===== src/rtl/cfeb_match_pkg.sv =====
// Shared definitions for the LCT/L1A match logic: state encoding and default widths.
package cfeb_match_pkg;

  typedef enum logic {
    IDLE = 1'b0,
    OPEN = 1'b1
  } match_state_e;

  localparam int unsigned WIN_W_DEF = 4;
  localparam int unsigned CNT_W_DEF = 16;

endpackage


===== src/rtl/lct_l1a_match_sat_cnt.sv =====
// Saturating up-counter with synchronous clear; clear wins over increment.
module sat_cnt #(
  parameter int unsigned W = 16
) (
  input  logic         CLK,
  input  logic         clr,
  input  logic         inc,
  output logic [W-1:0] cnt
);

  // Count events, holding at all-ones instead of wrapping.
  always_ff @(posedge CLK) begin
    if (clr) begin
      cnt <= '0;
    end else if (inc && (cnt != '1)) begin
      cnt <= cnt + 1'b1;
    end
  end

endmodule


===== src/rtl/lct_l1a_match.sv =====
// LCT/L1A coincidence matcher. Classifies each L1A as MATCH/NOMATCH against a
// window opened by the delayed LCT, and flags LCT windows that expire unused.
// Optional saturating event counters are built when LCT_L1A_CNT_EN is defined;
// otherwise the count outputs are tied to zero and CNT_CLR is ignored.
module lct_l1a_match
  import cfeb_match_pkg::*;
#(
  parameter int unsigned WIN_W = WIN_W_DEF,
  parameter int unsigned CNT_W = CNT_W_DEF
) (
  input  logic             CLK,
  input  logic             RST,
  input  logic             LCT_DLY,
  input  logic             L1A,
  input  logic [WIN_W-1:0] WIN,
  input  logic             CNT_CLR,
  output logic             L1A_MATCH,
  output logic             L1A_NOMATCH,
  output logic             LCT_TMO,
  output logic             WIN_OPEN,
  output logic [CNT_W-1:0] MATCH_CNT,
  output logic [CNT_W-1:0] NOMATCH_CNT,
  output logic [CNT_W-1:0] TMO_CNT
);

  match_state_e     state;
  logic [WIN_W-1:0] rem;
  logic             win_zero;

  assign win_zero = (WIN == '0);
  assign WIN_OPEN = (state == OPEN);

  // Window FSM with registered single-cycle strobes; WIN is captured only when REM loads.
  always_ff @(posedge CLK) begin
    if (RST) begin
      state       <= IDLE;
      rem         <= '0;
      L1A_MATCH   <= 1'b0;
      L1A_NOMATCH <= 1'b0;
      LCT_TMO     <= 1'b0;
    end else begin
      L1A_MATCH   <= 1'b0;
      L1A_NOMATCH <= 1'b0;
      LCT_TMO     <= 1'b0;
      case (state)
        IDLE: begin
          if (L1A) begin
            if (LCT_DLY) L1A_MATCH   <= 1'b1;
            else         L1A_NOMATCH <= 1'b1;
          end else if (LCT_DLY) begin
            if (win_zero) begin
              LCT_TMO <= 1'b1;
            end else begin
              state <= OPEN;
              rem   <= WIN;
            end
          end
        end
        OPEN: begin
          if (L1A) begin
            // A coincident new LCT is absorbed by this same L1A.
            L1A_MATCH <= 1'b1;
            state     <= IDLE;
            rem       <= '0;
          end else if (LCT_DLY) begin
            // Previous LCT times out; the new one restarts the window unless it has zero length.
            LCT_TMO <= 1'b1;
            if (win_zero) begin
              state <= IDLE;
              rem   <= '0;
            end else begin
              rem <= WIN;
            end
          end else if (rem == WIN_W'(1)) begin
            LCT_TMO <= 1'b1;
            state   <= IDLE;
            rem     <= '0;
          end else begin
            rem <= rem - 1'b1;
          end
        end
        default: begin
          state <= IDLE;
          rem   <= '0;
        end
      endcase
    end
  end

`ifdef LCT_L1A_CNT_EN
  logic cnt_clr;

  assign cnt_clr = RST | CNT_CLR;

  sat_cnt #(.W(CNT_W)) u_match_cnt (
    .CLK (CLK),
    .clr (cnt_clr),
    .inc (L1A_MATCH),
    .cnt (MATCH_CNT)
  );

  sat_cnt #(.W(CNT_W)) u_nomatch_cnt (
    .CLK (CLK),
    .clr (cnt_clr),
    .inc (L1A_NOMATCH),
    .cnt (NOMATCH_CNT)
  );

  sat_cnt #(.W(CNT_W)) u_tmo_cnt (
    .CLK (CLK),
    .clr (cnt_clr),
    .inc (LCT_TMO),
    .cnt (TMO_CNT)
  );
`else
  logic unused_cnt_clr;

  assign unused_cnt_clr = CNT_CLR;
  assign MATCH_CNT      = '0;
  assign NOMATCH_CNT    = '0;
  assign TMO_CNT        = '0;
`endif

endmodule


===== config.mk =====
export PLATFORM = asap7
export DESIGN_NAME = lct_l1a_match
export DESIGN_NICKNAME = d
export VERILOG_FILES = /design/src/rtl/cfeb_match_pkg.sv /design/src/rtl/lct_l1a_match_sat_cnt.sv /design/src/rtl/lct_l1a_match.sv
export SDC_FILE = /design/constraint.sdc
export NUM_CORES = 1
export LEC_CHECK = 0
export BUFFER_PORTS_ARGS = -buffer_cell BUFx4_ASAP7_75t_R
export CAP_MARGIN = 20
export CORE_UTILIZATION = 42
export CORNER = BC
export CTS_CLUSTER_DIAMETER = 30
export DETAILED_ROUTE_END_ITERATION = 8
export PLACE_DENSITY = 0.78
export SYNTH_ARGS = -nofsm -noshare
export SYNTH_HDL_FRONTEND = slang
export SYNTH_SLANG_ARGS = --single-unit

===== constraint.sdc =====
# times in ps, capacitances in fF
create_clock -name CLK -period 160 [get_ports CLK]
set_clock_uncertainty 10 [all_clocks]
set_input_delay 16 -clock CLK [delete_from_list [all_inputs] [get_ports CLK]]
set_output_delay 16 -clock CLK [all_outputs]
set_load 5 [all_outputs]

Word-level counts from Yosys, hierarchy flattened. Index checks and enable logic that the tools add are counted.

Register bits after elaboration: 8. Memory bits (read-only): 0. Output and inout bits: 52. Latch bits: 0. Memories: 0. RAM bits: 0. Word-level logic and storage cells: 42.

Multipliers: 0. Divide/modulo/power cells: 0. Eq/ne operators: 4. Mux-type cells: 27. Bitwise operators: 2. Add/subtract/negate cells: 1. Order comparisons: 0. Shifts and indexed selects: 0. Reduce and logical (&&, ||, !) cells: 3.

Operators with widths (count): $mux 4 (7); $mux 1 (16); $pmux 4 s2 (1); $ne 2x2->1 const B (3); $pmux 1 s2 (3); $eq 4x1->1 const B (1); $logic_not 4->1 (1); $sub 4x1->4 const B (1); $reduce_and 3->1 (1); $reduce_or 3->1 (1); $not 1->1 (2).

Longest topological paths before layout.
Depth in word-level cells: 5. Gate-level depth with buffers: 5. Depth with buffers taken out: 4.

Worst setup path after synthesis. OpenSTA, ideal clock, no wires.

Path kind: reg2reg. Start: register state, in the netlist WIN_OPEN. End: register rem[1]. Data arrival time: 131.7 ps. Cell stages (with the launch flop): 5. Path slack: 8.2 ps. Clock period less this slack: 151.8 ps. Buffers on the path: 1. Library setup time: 10.1 ps. Cells stage by stage: DFFHQNx1 BUFx2 AO21x1 AO222x2 OA211x2.

Longest elaborated chain between the ends: 3. Elaborated cells on any way between the ends: 6.

RTL lines: start: declaration (line lct_l1a_match.sv:26) `match_state_e state;`; start signal: assignment (line lct_l1a_match.sv:36) `state <= IDLE;`; start signal: assignment (line lct_l1a_match.sv:54) `state <= OPEN;`; start signal: assignment (line lct_l1a_match.sv:63) `state <= IDLE;`; $not 1->1; $ne 2x2->1 (no source line); $reduce_and 3->1 (no source line); end signal: assignment (line lct_l1a_match.sv:79) `rem <= rem - 1'b1;`; end: declaration (line lct_l1a_match.sv:27) `logic [WIN_W-1:0] rem;`.

Several ways; a longest one is shown, not always the timed one. A chain may end at the register's enable or synchronous reset.

Worst setup path after layout.
Start: register state, in the netlist WIN_OPEN. End: output port WIN_OPEN.

RTL lines: end: declaration (line lct_l1a_match.sv:20) `output logic WIN_OPEN,`.

No word-level cell between the ends.

==> impl_results.md <==
- Vias in the first global route: 792
- Relative slew slack: 88.2%
- Routed vias/inst: 4.63
- Worst hold endpoint: WIN_OPEN$_SDFF_PP0_
- Int Pwr: 0.141 mW
- Final Setup Violations: 0
- Area share of the largest cell type after synthesis: 32.4%
- CP Cell Sequence: INVx2 > BUFx3 > BUFx4
- Slew @ Worst Pin: 37.7 ps
- Final number of hold-violating endpoints: 0
- CTS resizes: 0
- Fillers: 161
- Setup CP Type: register to output port
- Clock Pin Slew Worst Setup and Hold Paths: 11 ps
- Share of cells above drive strength 1: 32.0%
- M3 WL: 66 um
- Final Util: 50.0%
- Synth warn: 1
- DR iter-0 viols: 25
- IO Port Bufs: 11
- Tmin final: 153 ps
- Die Wd: 7.12 um
- Final GP Congestion: 0.472
- Switching share of power: 41.9%
- Ports: 61
- RSZ-0062 raised after global routing: no
- Inserted Clock Buffers: 3
- Final wirelength: 192 um
- Post-synth top area cell: BUFx2
- Tot GR Track Use: 4.86%
- Max incr delay on CP: 47 ps
- Dominant cells by area after synthesis: BUFx2 32%, DFFHQNx1 21%, OA211x2 6.3%
- Maximum vdd drop: 6.62 mV
- Core Region: 24.7 um2
- Number of max-cap violations: 0
- CP Data Arrival Time: 127 ps
- Core Rows: 18
- Unique masters post-synth: 27
- H-tree levels: 1
- Worst Hold Launch: RST
- HP Class: primary input to register
- R2R depth: 4
- FF+latch count, synth: 8
- Antenna Violating Nets Remaining: 0
- Remaining Overflow, GRT: 0
- HPWL Detailed: 173 um
- Status: finished clean
- Root Driver: BUFx2
- Setup bufs post-CTS: 0
- Slew Limit Fails: 0
- Fin area: 12.3 um2
- Slowest CP cell: DFFHQNx1
- Area delta synth->final: 11.9%
- Logic pwr share: 43.6%
- WL M4: 42 um
- Die Area: 50.7 um2
- Clock tree buffer depth: 2
- CP endpoint kind: output port
- Height of the chip: 7.12 um
- Initial Utilization: 44.7%
- Flop pwr share: 36.0%
- Hold path cells: 3
- Drt wl/cell: 1.19 um
- Routed length on M2: 61 um
- Crit path launch type: register
- Pwr dens: 19600 nW/um2
- Clock Power Share: 20.4%
- Storage cell area: 2.33 um2
- CTS tree: built
- Setup TNS: 0 ps
- Worst reg2reg endpoint: rem[1]$_SDFFE_PP0P_
- DRC Markers: 0
- Largest net degree at the start of global routing: 10
- 1st-pass router iterations: 3
- Area of the multi-input gates: 4.37 um2
- DP Area: 12.0 um2
- Layout net count: 136
- Cell Area, Synth: 11.0 um2
- Fin Hold WS: 1.92 ps
- First-pass GRT wire length: 315 um
- Reg2Reg Setup Slack: 10 ps
- P_sw: 0.101 mW
- CP required: 134 ps
- Post-synthesis sequential area ratio: 21.2%
- Clk sinks: 8
- Fin crit share: 95.9%
- Vias: 746
- Max Used Layer: M5
- Worst-skew pair later-pin latency: 27 ps
- Cells after Synth: 108
- Fmax achieved: 6.52 GHz
- P_leak: 6.33 nW
- Critical Path Fanout Max: 5
- ANT cells: 0
- Reg-to-Reg Start: WIN_OPEN$_SDFF_PP0_
- Syn Area/Cell: 0.102 um2
-- Yosys cell counts, drive strengths merged --
| cell | n |
|---|---|
| OA211 | 6 |
| NAND3 | 1 |
| TIELO | 1 |
| AND3 | 4 |
| AOI21 | 1 |
| NOR3 | 1 |
| DFFHQN | 8 |
| OR4 | 2 |
| AO21 | 2 |
| OR5 | 1 |
| AND4 | 2 |
| AOI211 | 2 |
| OR3 | 3 |
| AO222 | 1 |
| BUF | 50 |
| OA21 | 3 |
| AO221 | 1 |
| AND2 | 2 |
| NOR2 | 1 |
| XNOR2 | 2 |
| INV | 12 |
| NAND2 | 2 |
-- layout make-up --
class | count | area share [%]
tap | 36 | 8.51
tie | 48 | 17.0
timing repair buffer | 17 | 13.6
clock buffer | 3 | 1.77
multi-input combinational | 37 | 35.5
sequential | 8 | 18.9
inverter | 12 | 4.73
-- worst max path at each step --
stage	cells after the start	start	to
after detailed placement	6	WIN[1]	rem[3]$_SDFFE_PP0P_
after global placement	6	WIN[1]	rem[2]$_SDFFE_PP0P_
final	3	WIN_OPEN$_SDFF_PP0_	WIN_OPEN
after CTS	3	WIN_OPEN$_SDFF_PP0_	WIN_OPEN
after floorplan	4	WIN_OPEN$_SDFF_PP0_	rem[1]$_SDFFE_PP0P_
after global routing	3	WIN_OPEN$_SDFF_PP0_	WIN_OPEN
-- critical path, delay by kind of cell (launching register included) --
kind / cells / cell delay [ps]
buffers and inverters: 3 / 52
DFF: 1 / 47
-- per-stage QoR --
step / setup slack, ps / power [mW] / std cells
floorplan: 8.19 / 0.203 / 155
detailed placement: 4.83 / 0.193 / 156
CTS: 6.07 / 0.242 / 161
global placement: 5.89 / 0.192 / 156
global route: 2.39 / 0.251 / 161
finish: 6.54 / 0.242 / 161
-- cell families after synthesis --
| family | count (synthesis) | share of synthesized area [%] |
|---|---|---|
| flip-flops | 8 | 21.2 |
| XOR/XNOR | 2 | 2.91 |
| AO/OA/AOI/OAI | 16 | 17.9 |
| AND/OR/NAND/NOR | 19 | 18.9 |
| buffers and inverters | 62 | 38.8 |
| other | 1 | 0.397 |
-- cell usage in the layout (no fill, tap or decap), types with 3 or more instances in the layout --
master and instances:
OA211x2 6, BUFx4 11, OA21x2 3, BUFx3 3
AND3x1 4, TIELOx1 48, DFFHQNx1 8, BUFx2 5
INVx1 9
-- layer usage --
metal	up-vias	track usage (%)
M2	343	8.71
M1	295	-
M7	-	0
M5	0	4.10
M4	31	5.51
M3	77	6.54
M6	0	0
-- registers in the layout, summed over array words and instances, names as in the netlist --
signal,flops
WIN_OPEN,1
L1A_NOMATCH,1
L1A_MATCH,1
rem,4
LCT_TMO,1
-- power groups by stage --
| stage | Sequential [mW] | Combinational, mW | Clock [mW] |
|---|---|---|---|
| after floorplan | 0.0884 | 0.115 | 0 |
| after global placement | 0.0893 | 0.103 | 0 |
| after detailed placement | 0.0894 | 0.103 | 0 |
| after CTS | 0.0873 | 0.105 | 0.0505 |
| after global routing | 0.0878 | 0.110 | 0.0537 |
| final | 0.0873 | 0.106 | 0.0494 |
-- timing repair --
item                                    4_1_cts  5_1_grt
endpoints found under the hold margin         4        0
endpoints found under the setup margin        0        0
hold buffers                                  2        0
Power figures use the tool's default switching activity.
